--- src/rtl/imem_loader_pkg.sv ---
// -----------------------------------------------------------------------------
// imem_loader_pkg
//   Shared types and constants for the instruction-memory loader.
//   - state_t        : loader FSM states, also exported on the debug port
//   - MAGIC_DEFAULT  : frame start byte
//   - DEPTH_DEFAULT  : instruction memory size in words
//   - LEN_W          : width of the frame length field (word count)
//   - BYTES_PER_WORD : stream bytes packed into one instruction word
//   - accepts_bytes(): states in which the loader takes stream bytes
// -----------------------------------------------------------------------------
package imem_loader_pkg;

  typedef enum logic [2:0] {
    IDLE   = 3'd0,
    LEN_LO = 3'd1,
    LEN_HI = 3'd2,
    DATA   = 3'd3,
    CSUM   = 3'd4,
    DONE   = 3'd5,
    ERR    = 3'd6
  } state_t;

  localparam logic [7:0] MAGIC_DEFAULT  = 8'hA5;
  localparam int         DEPTH_DEFAULT  = 128;
  localparam int         LEN_W          = 16;
  localparam int         WORD_W         = 32;
  localparam int         BYTES_PER_WORD = WORD_W / 8;

  // The loader keeps taking bytes until the frame has reached a terminal
  // state; DONE and ERR park the stream until the next reset.
  function automatic logic accepts_bytes(input state_t s);
    return (s == IDLE) || (s == LEN_LO) || (s == LEN_HI) ||
           (s == DATA) || (s == CSUM);
  endfunction

endpackage

--- src/rtl/imem_loader_packer.sv ---
// -----------------------------------------------------------------------------
// byte_packer
//   Packs a byte stream little-endian into 32-bit words. The first byte of a
//   word ends up in bits [7:0], the fourth in bits [31:24].
// Ports
//   clk, rst    : clock, synchronous active-high reset
//   clr         : drop any partial word (start of a new frame)
//   push        : a byte is presented on din and must be absorbed this cycle
//   din [7:0]   : stream byte
//   word [31:0] : last completed word, held until the next word completes
//   word_valid  : one-cycle pulse, the cycle after the 4th byte was pushed
//   word_last   : combinational, high in the cycle the 4th byte is pushed
// -----------------------------------------------------------------------------
module byte_packer
  import imem_loader_pkg::*;
(
  input  logic              clk,
  input  logic              rst,
  input  logic              clr,
  input  logic              push,
  input  logic [7:0]        din,
  output logic [WORD_W-1:0] word,
  output logic              word_valid,
  output logic              word_last
);

  logic [1:0]        byte_cnt;
  // Holds the first three bytes of the word in flight; newest byte on top so
  // that the fourth byte simply lands above it in the completed word.
  logic [WORD_W-9:0] sr;

  assign word_last = push && (byte_cnt == 2'd3);

  always_ff @(posedge clk) begin
    if (rst) begin
      byte_cnt   <= 2'd0;
      sr         <= '0;
      word       <= '0;
      word_valid <= 1'b0;
    end else begin
      word_valid <= word_last;
      if (clr) begin
        byte_cnt <= 2'd0;
        sr       <= '0;
      end else if (push) begin
        byte_cnt <= byte_cnt + 2'd1;
        sr       <= {din, sr[WORD_W-9:8]};
        if (word_last) begin
          word <= {din, sr};
        end
      end
    end
  end

endmodule

--- src/rtl/imem_loader.sv ---
// -----------------------------------------------------------------------------
// imem_loader
//   Receives a program image as a framed byte stream and writes it into the
//   instruction memory, keeping the CPU in reset until a complete image with
//   a matching checksum has been loaded.
//
//   Frame: MAGIC, LEN_LO, LEN_HI (word count N), 4*N data bytes (LE per word),
//          CSUM (XOR of all data bytes). N > DEPTH is rejected before any
//          write; N == 0 goes straight to the checksum byte.
//
//   Handshake: a byte moves when in_valid && in_ready on a rising clk edge.
//   in_ready is decoded from the registered state only, never from in_valid;
//   in_data is ignored in any cycle without a transfer, and an idle cycle has
//   no side effects in any state.
//
// Ports
//   clk, rst          : clock, synchronous active-high reset
//   in_valid, in_data : stream byte offered by the source
//   in_ready          : loader can take a byte (all non-terminal states)
//   imem_we           : one-cycle write strobe, cycle after a word completes
//   imem_waddr        : word index of the write
//   imem_wdata        : instruction word of the write
//   words_loaded      : words written in the current frame
//   load_done         : image loaded and checksum good (sticky until rst)
//   load_err          : length or checksum error (sticky until rst)
//   cpu_hold          : 1 keeps the core in reset (everything but DONE)
//   dbg_state         : current FSM state
// -----------------------------------------------------------------------------
module imem_loader
  import imem_loader_pkg::*;
#(
  parameter  int         DEPTH  = DEPTH_DEFAULT,
  parameter  logic [7:0] MAGIC  = MAGIC_DEFAULT,
  localparam int         ADDR_W = $clog2(DEPTH)
) (
  input  logic              clk,
  input  logic              rst,
  input  logic              in_valid,
  input  logic [7:0]        in_data,
  output logic              in_ready,
  output logic              imem_we,
  output logic [ADDR_W-1:0] imem_waddr,
  output logic [WORD_W-1:0] imem_wdata,
  output logic [ADDR_W:0]   words_loaded,
  output logic              load_done,
  output logic              load_err,
  output logic              cpu_hold,
  output state_t            dbg_state
);

  localparam logic [LEN_W:0]  DEPTH_LEN = (LEN_W+1)'(DEPTH);
  localparam logic [ADDR_W:0] WL_ONE    = {{ADDR_W{1'b0}}, 1'b1};

  state_t            state;
  state_t            state_nxt;

  logic              xfer;
  logic              frame_start;
  logic              data_push;
  logic              last_word;

  logic [7:0]        len_lo;
  logic [LEN_W-1:0]  len;
  logic [LEN_W-1:0]  len_rx;
  logic [LEN_W-1:0]  wl_next;
  logic [7:0]        csum;

  logic [WORD_W-1:0] pk_word;
  logic              pk_valid;
  logic              pk_last;

  assign xfer        = in_valid && in_ready;
  assign frame_start = xfer && (state == IDLE) && (in_data == MAGIC);
  assign data_push   = xfer && (state == DATA);

  // Full length as it stands in the cycle the high byte is accepted.
  assign len_rx  = {in_data, len_lo};

  // The word completing this cycle is the last one when the count of words
  // written, including this one, reaches N.
  assign wl_next   = LEN_W'(words_loaded) + LEN_W'(1);
  assign last_word = pk_last && (wl_next == len);

  // ---------------------------------------------------------------------------
  // Byte packing
  // ---------------------------------------------------------------------------
  byte_packer u_packer (
    .clk        (clk),
    .rst        (rst),
    .clr        (frame_start),
    .push       (data_push),
    .din        (in_data),
    .word       (pk_word),
    .word_valid (pk_valid),
    .word_last  (pk_last)
  );

  // ---------------------------------------------------------------------------
  // FSM: state register
  // ---------------------------------------------------------------------------
  always_ff @(posedge clk) begin
    if (rst) begin
      state <= IDLE;
    end else begin
      state <= state_nxt;
    end
  end

  // ---------------------------------------------------------------------------
  // FSM: next state. Every transition is gated by a transfer, so a stalled
  // source leaves the state untouched.
  // ---------------------------------------------------------------------------
  always_comb begin
    state_nxt = state;
    if (xfer) begin
      unique case (state)
        IDLE: begin
          if (in_data == MAGIC) begin
            state_nxt = LEN_LO;
          end
        end
        LEN_LO: begin
          state_nxt = LEN_HI;
        end
        LEN_HI: begin
          // Rejecting oversize images here is what keeps the word index from
          // ever wrapping inside DATA.
          if ({1'b0, len_rx} > DEPTH_LEN) begin
            state_nxt = ERR;
          end else if (len_rx == '0) begin
            state_nxt = CSUM;
          end else begin
            state_nxt = DATA;
          end
        end
        DATA: begin
          if (last_word) begin
            state_nxt = CSUM;
          end
        end
        CSUM: begin
          if (in_data == csum) begin
            state_nxt = DONE;
          end else begin
            state_nxt = ERR;
          end
        end
        default: begin
          state_nxt = state;
        end
      endcase
    end
  end

  // ---------------------------------------------------------------------------
  // Frame datapath: length, checksum, write index
  // ---------------------------------------------------------------------------
  always_ff @(posedge clk) begin
    if (rst) begin
      len_lo       <= 8'd0;
      len          <= '0;
      csum         <= 8'd0;
      words_loaded <= '0;
      imem_waddr   <= '0;
    end else begin
      if (frame_start) begin
        csum         <= 8'd0;
        words_loaded <= '0;
      end
      if (xfer && (state == LEN_LO)) begin
        len_lo <= in_data;
      end
      if (xfer && (state == LEN_HI)) begin
        len <= len_rx;
      end
      if (data_push) begin
        csum <= csum ^ in_data;
      end
      // Address and count move together with the packer's word register so
      // all three line up in the write cycle.
      if (pk_last) begin
        imem_waddr   <= words_loaded[ADDR_W-1:0];
        words_loaded <= words_loaded + WL_ONE;
      end
    end
  end

  // ---------------------------------------------------------------------------
  // Outputs
  // ---------------------------------------------------------------------------
  assign imem_we    = pk_valid;
  assign imem_wdata = pk_word;
  assign in_ready   = accepts_bytes(state);
  assign load_done  = (state == DONE);
  assign load_err   = (state == ERR);
  assign cpu_hold   = (state != DONE);
  assign dbg_state  = state;

endmodule

--- config.mk ---
export PLATFORM = asap7
export DESIGN_NAME = imem_loader
export DESIGN_NICKNAME = d
export VERILOG_FILES = /design/src/rtl/imem_loader_pkg.sv /design/src/rtl/imem_loader_packer.sv /design/src/rtl/imem_loader.sv
export SDC_FILE = /design/constraint.sdc
export NUM_CORES = 1
export LEC_CHECK = 0
export ABC_AREA = 1
export ABC_CLOCK_PERIOD_IN_PS = 700
export BUFFER_PORTS_ARGS = -buffer_cell BUFx3_ASAP7_75t_R
export CORE_MARGIN = 1.5
export CORE_UTILIZATION = 25
export CORNER = WC
export DETAILED_ROUTE_END_ITERATION = 8
export PLACE_DENSITY_LB_ADDON = 0.05
export SLEW_MARGIN = 0
export SYNTH_ARGS = -nofsm -noshare
export SYNTH_HDL_FRONTEND = slang
export SYNTH_HIERARCHICAL = 1
export SYNTH_MINIMUM_KEEP_SIZE = 0
export SYNTH_SLANG_ARGS = --single-unit
--- constraint.sdc ---
# times in ps, capacitances in fF
create_clock -name clk -period 700 [get_ports clk]
set_clock_uncertainty 15 [all_clocks]
set_input_delay 35 -clock clk [delete_from_list [all_inputs] [get_ports clk]]
set_output_delay 35 -clock clk [all_outputs]
set_load 2 [all_outputs]
==> impl_results.md, run 1 <==
- Synthesized Nets: 664
- Syn. warnings: 33
- Area leader, netlist: DFFHQNx1
- Sequential-to-total area share from yosys stat: 38.6%
- DRT Wirelength: ~1.8 mm
- Critical Path Most Common Cell: NOR2x1
- Clk pin slew, worst setup/hold paths: between 40 and 50 ps
- Final antenna-violating net count: 0
- CTS max path bufs: 2
- Gpl congestion: 0.512
- Input/output buffers: 65
- Fillers: 1,500
- GR Overflow Total: 0
- Global-route wire length before repair: 2.84 mm
- Vias in the first global route: 4,967
- Storage element area: 31.8 sq um
- Ranking of synthesized cells by area: DFFHQNx1 39%, OA21x2 6.2%, OAI21x1 6.1%
- # diodes: 0
- Root buf cell: BUFx4
- Flops & latches, synth: 109
- Total Routing Usage GR: 5.04%
- Clock sinks: 109
- CP Data Required Time: 770 ps
- CP Buf/Inv Count: 2
- TNS Setup: 0 ps
- Startpoint Class: flop
- Drt wl/cell: 2.15 microns
- Final setup fails: 0
- F_max: 1.62 GHz
- Crit path kind: flop to flop
- Crit-path slowest cell: DFFHQNx1
- Synth-to-layout area growth: 12.2%
- Area of the core: approximately 320 sq um
- Multi-input logic area: between 40 and 50 sq um
- CTS tree: built
- Critical Path Fanout Max: 7
- Crit path DAT: 685 ps
- Total setup buffers inserted after CTS: 0
- Post-cts gate resize count: 0
- Drc violations: 0
- Total Nets Final: 719
- Fin. Hold Viols: 0
- Commonest cells after routing, fill and taps aside: 109 x INVx1, 109 x DFFHQNx1, 69 x BUFx3
- Unique cell type count in the Yosys netlist: 29
- Post-synth top area share: 38.6%
- TritonCTS Buffers: 9
- CP peak stage delay: approximately 110 ps
- Maxcap violations: 0
- Post-layout util: 28.7%
- Share of cells above drive strength 1: 42.8%
- Mapped cell area: 82.4 sq um
- Hold Buf Count CTS: 25
- Syn avg cell area: about 0.13 sq um
- Cell Chain, Critical Path: AND3x1 > AND2x2 > NAND2x1 > INVx1 > NAND2x1 > NOR2x1 > NAND3x1 > NOR2x1 > NAND2x1 > INVx1 > NAND3x1 > NOR2x1 > AOI21x1 > NOR2x1 > AOI21x1
- Pin count of the biggest net entering global routing: 38
- Rows: 66
- H-tree depth: 3
- Slew @ Worst Pin: around 270 ps
- Worst min-delay path category: input pin to flop
- Vert. Die Dim: 21.2 microns
- Final Cycle Share: 87.9%
- CP Capture Type: flop
- Max_slew headroom: 14.6%
- DR vias/cell: 6.09
- I/O pin count: 66
- Largest delay contributor family on the critical path: simple AND/OR/NAND/NOR gates
- Die width: between 20 and 25 microns
- Die area: around 450 sq um
- Initial core utilization: about a quarter
- Post-Syn Instances: 653
- Crit path time final: 616 ps
- DP HPWL: roughly 1.3 mm
- RSZ-0062 raised after global routing: no
- Routed vias: a little over 5,000
- DRT Pass-1 Iters: 4
- Pleak: 1350 nW
- Pins Over Slew Limit: 0
- 1st-iter DRT viols: between 70 and 80
- Worst-case vdd ir drop: between 1000 and 1500 uV
- PwrDens: 3270 nW/um^2
- Status: completed
- Later-pin clock latency in the skew report: 103 ps
==> path summary, 6_finish.rpt <==
kind / startpoint / end / slack (ps) / cells past startpoint
worst min-delay path: rst / csum[2] / 9 / 4
worst max register to register: dbg_state[2] / dbg_state[0] / 84 / 15
worst max-delay path: dbg_state[2] / dbg_state[0] / 84 / 15
worst min register to register: u_packer/sr[9] / u_packer/sr[1] / 85 / 2
==> cells in the mapped netlist (all sizes together) <==
cell / instances
XNOR2: 1
INV: 118
AO22: 4
AO21: 3
AND5: 1
NAND3: 8
AO32: 2
AND4: 5
NOR2: 56
BUF: 61
NOR3: 3
OA211: 31
XOR2: 15
AND3: 12
NAND2: 51
OR3: 17
AND2: 43
OA21: 50
DFFHQN: 109
AOI21: 19
OAI21: 43
OR2: 1
==> tightest hold or removal path, cell delays in order <==
cell     delay [ps]
BUFx2            19
BUFx2            23
BUFx3            48
AOI21x1          22
==> logic make-up after synthesis <==
logic type / synth area share [%]
AND/OR/NAND/NOR: 25.1
buffers and inverters: 12.6
AO/OA/AOI/OAI: 20.6
flip-flops: 38.6
XOR/XNOR: 3.11
==> metrics by stage <==
stage | total power, W | setup slack, ps | instances | hold WS [ps] | cell area (sq um)
global placement | 0.000200 | 91.5 | 801 | 78.9 | 87.8
CTS | 0.000306 | 79.0 | 842 | 1.59 | 92.3
detailed placement | 0.000199 | 85.7 | 801 | 79.3 | 87.8
floorplan | 0.000194 | 53.8 | 653 | 15.3 | 82.4
finish | 0.000302 | 84.4 | 845 | 9.27 | 92.5
global route | 0.000313 | 51.1 | 845 | 5.51 | 92.5
==> power breakdown <==
group / leakage, nW / internal [W] / switching (W)
clock: 50.4 / 0.0000568 / 0.0000511
sequential: 274 / 0.000151 / 0.00000293
combinational: 1030 / 0.0000180 / 0.0000217
==> final cells by class <==
class / count / share of cell area (%)
Inverter: 118 / 5.74
Multi-Input combinational cell: 365 / 43.5
Clock buffer: 14 / 2.66
Sequential cell: 109 / 34.4
Timing Repair Buffer: 105 / 9.44
Tap cell: 132 / 4.16
Clock inverter: 2 / 0.158
==> layer usage <==
layer	routed length, microns	share of wire (%)	global-route usage (%)	up-vias
M1	-	-	-	2136
M2	860	47	12.5	2812
M3	808	44	9.13	156
M4	104	5.7	1.75	44
M5	46	2.5	1.35	0
M6	0	0	0	0
M7	0	0	0	-
==> registers in the layout, indices dropped and copies added, names as in the netlist <==
register,count
u_packer/word_valid,1
u_packer/word,32
csum,8
u_packer/byte_cnt,2
imem_waddr,7
len,16
u_packer/sr,24
words_loaded,8
dbg_state,3
len_lo,8
No activity file was read; power rests on OpenSTA's default activity.
==> inputs of run 2 (changes only) <==
--- a/config.mk
+++ b/config.mk
@@ -7,5 +7,5 @@
 export LEC_CHECK = 0
 export ABC_AREA = 1
-export ABC_CLOCK_PERIOD_IN_PS = 700
+export ABC_CLOCK_PERIOD_IN_PS = 770
 export BUFFER_PORTS_ARGS = -buffer_cell BUFx3_ASAP7_75t_R
 export CORE_MARGIN = 1.5
==> constraint.sdc (replaced) <==
# times in ps, capacitances in fF
create_clock -name clk -period 770 [get_ports clk]
set_clock_uncertainty 15 [all_clocks]
set_input_delay 38.5 -clock clk [delete_from_list [all_inputs] [get_ports clk]]
set_output_delay 38.5 -clock clk [all_outputs]
set_load 10 [all_outputs]
==> impl_results.md, run 2 (synthesized netlist as in run 1, its figures left out) <==
- Startpoint Class: flop
- CTS tree: built
- Pins Over Slew Limit: 0 (unchanged)
- GR Overflow Total: 0 (unchanged)
- PwrDens: 2850 nW/um^2 (-13%)
- DRT Pass-1 Iters: 4 (unchanged)
- H-tree depth: 3 (unchanged)
- Final antenna-violating net count: 0 (unchanged)
- F_max: 1.54 GHz (-4.9%)
- Crit path kind: flop to flop
- Clock sinks: 109 (unchanged)
- Final Cycle Share: 84.1% (-3.9 points)
- Wire length on M3: 803 microns (-0.62%)
- Global-route wire length before repair: 2.78 mm (-2.3%)
- Place WS: 124 ps (+38.2 ps)
- M2 WL: 861 microns (+0.12%)
- Fin. Hold Viols: 0 (unchanged)
- DR vias/cell: 6.11 (+0.24%)
- RSZ-0062 raised after global routing: no
- Vias in the first global route: 4,872 (-1.9%)
- Synth-to-layout area growth: 11.0%
- CTS max path bufs: 2 (unchanged)
- Worst-case vdd ir drop: 765 uV (-39%)
- Worst min-delay path category: input pin to flop
- Routed vias: 5,130 (-0.35%)
- 1st-iter DRT viols: 47 (-36%)
- Die area: 447 sq um (unchanged)
- Critical Path Fanout Max: 34 (+27)
- Total Nets Final: 714 (-0.70%)
- Commonest cells after routing, fill and taps aside: 109 x INVx1, 109 x DFFHQNx1, 65 x BUFx3
- CP Data Required Time: 838 ps (+68 ps)
- Fin worst setup slack: 123 ps (+38.3 ps)
- Vert. Die Dim: 21.2 microns (unchanged)
- Drt wl/cell: 2.15 microns (-0.40%)
- Slew @ Worst Pin: 276 ps (+2.51 ps)
- Later-pin clock latency in the skew report: 104 ps (about the same)
- Largest registers: u_packer/word (32), u_packer/sr (24), len (16)
- Pleak: 1330 nW (-1.7%)
- Share of cells above drive strength 1: 42.4% (-0.40 points)
- Area of the core: 322 sq um (unchanged)
- Maxcap violations: 0 (unchanged)
- # diodes: 0 (unchanged)
- Max FFs per register: 32 (unchanged)
- Largest reg by FF count: u_packer/word
- Rows: 66 (unchanged)
- Drc violations: 0 (unchanged)
- Gpl congestion: 0.520 (+1.6%)
- Root buf cell: BUFx4
- Post-layout util: 28.4% (-0.32 points)
- Input/output buffers: 65 (unchanged)
- TritonCTS Buffers: 9 (unchanged)
- Pin count of the biggest net entering global routing: 41 (+7.9%)
- Clk pin slew, worst setup/hold paths: 52 ps (+2 ps)
- TNS Setup: 0 ps (unchanged)
- Status: completed
- Initial core utilization: 25.6% (unchanged)
- I/O pin count: 66 (unchanged)
- Total Routing Usage GR: 4.93% (-0.11 points)
- DRT Wirelength: 1.80 mm (-0.99%)
- M4 routed WL: 96 microns (-7.7%)
- Die width: 21.2 microns (unchanged)
- Crit path DAT: 715 ps (+30 ps)
- DP HPWL: 1.25 mm (-1.4%)
- CP Capture Type: flop
- Max Used Layer: M5
- Max_slew headroom: 13.8% (-0.79 points)
- Final setup fails: 0 (unchanged)
- Crit path time final: 647 ps (+31.7 ps)
[run 2: metrics by stage]
step,total power (W),instances,area (sq um),hold slack [ps]
after floorplan,0.000178,653,82.4,18.8
after global placement,0.000182,797,87.5,82.7
after detailed placement,0.000182,797,87.5,83.9
after CTS,0.000263,836,91.2,0.481
after global routing,0.000270,840,91.4,0.224
final,0.000261,840,91.4,7.49
[run 2: final cells by class]
| type | count | area (sq um) |
|---|---|---|
| Multi-Input combinational cell | 365 | 40.2 |
| Fill cell | 1511 | 231 |
| Clock buffer | 11 | 1.56 |
| Timing Repair Buffer | 100 | 8.28 |
| Inverter | 118 | 5.31 |
| Sequential cell | 109 | 31.8 |
| Clock inverter | 5 | 0.467 |
| Tap cell | 132 | 3.85 |
[run 2: layer usage]
metal / vias to the layer above / global-route usage [%]
M1: 2126 / -
M2: 2814 / 12.2
M3: 149 / 9.00
M4: 41 / 1.70
M5: 0 / 1.26
M6: 0 / 0
M7: - / 0
[run 2: where the power goes]
group          total (W)  leakage (nW)  switching [W]  internal [W]
clock network  0.0000831          36.8      0.0000488     0.0000342
logic          0.0000373          1020      0.0000204     0.0000158
registers       0.000140           274     0.00000319      0.000137
[run 2: final timing paths]
check,start,slack [ps],cells past startpoint,endpoint
worst min-delay path,rst,7,4,u_packer/word_valid
worst max register to register,dbg_state[0],123,8,u_packer/byte_cnt[1]
worst max-delay path,dbg_state[0],123,8,u_packer/byte_cnt[1]
worst min register to register,u_packer/sr[2],84,3,u_packer/word[2]
[run 2: worst max-delay path, stage by stage (launching register included)]
cell and delay, ps:
DFFHQNx1 115, INVx1 46, AND3x1 72, AND2x2 48, BUFx2 103, INVx3 93, OR2x2 62, NAND2x1 18
AND3x1 38
[run 2: repair_timing]
action	4_1_cts	5_1_grt
gates resized for setup	0	0
setup endpoints to repair	0	0
setup buffers	0	0
hold buffers	23	4
endpoints found under the hold margin	45	5
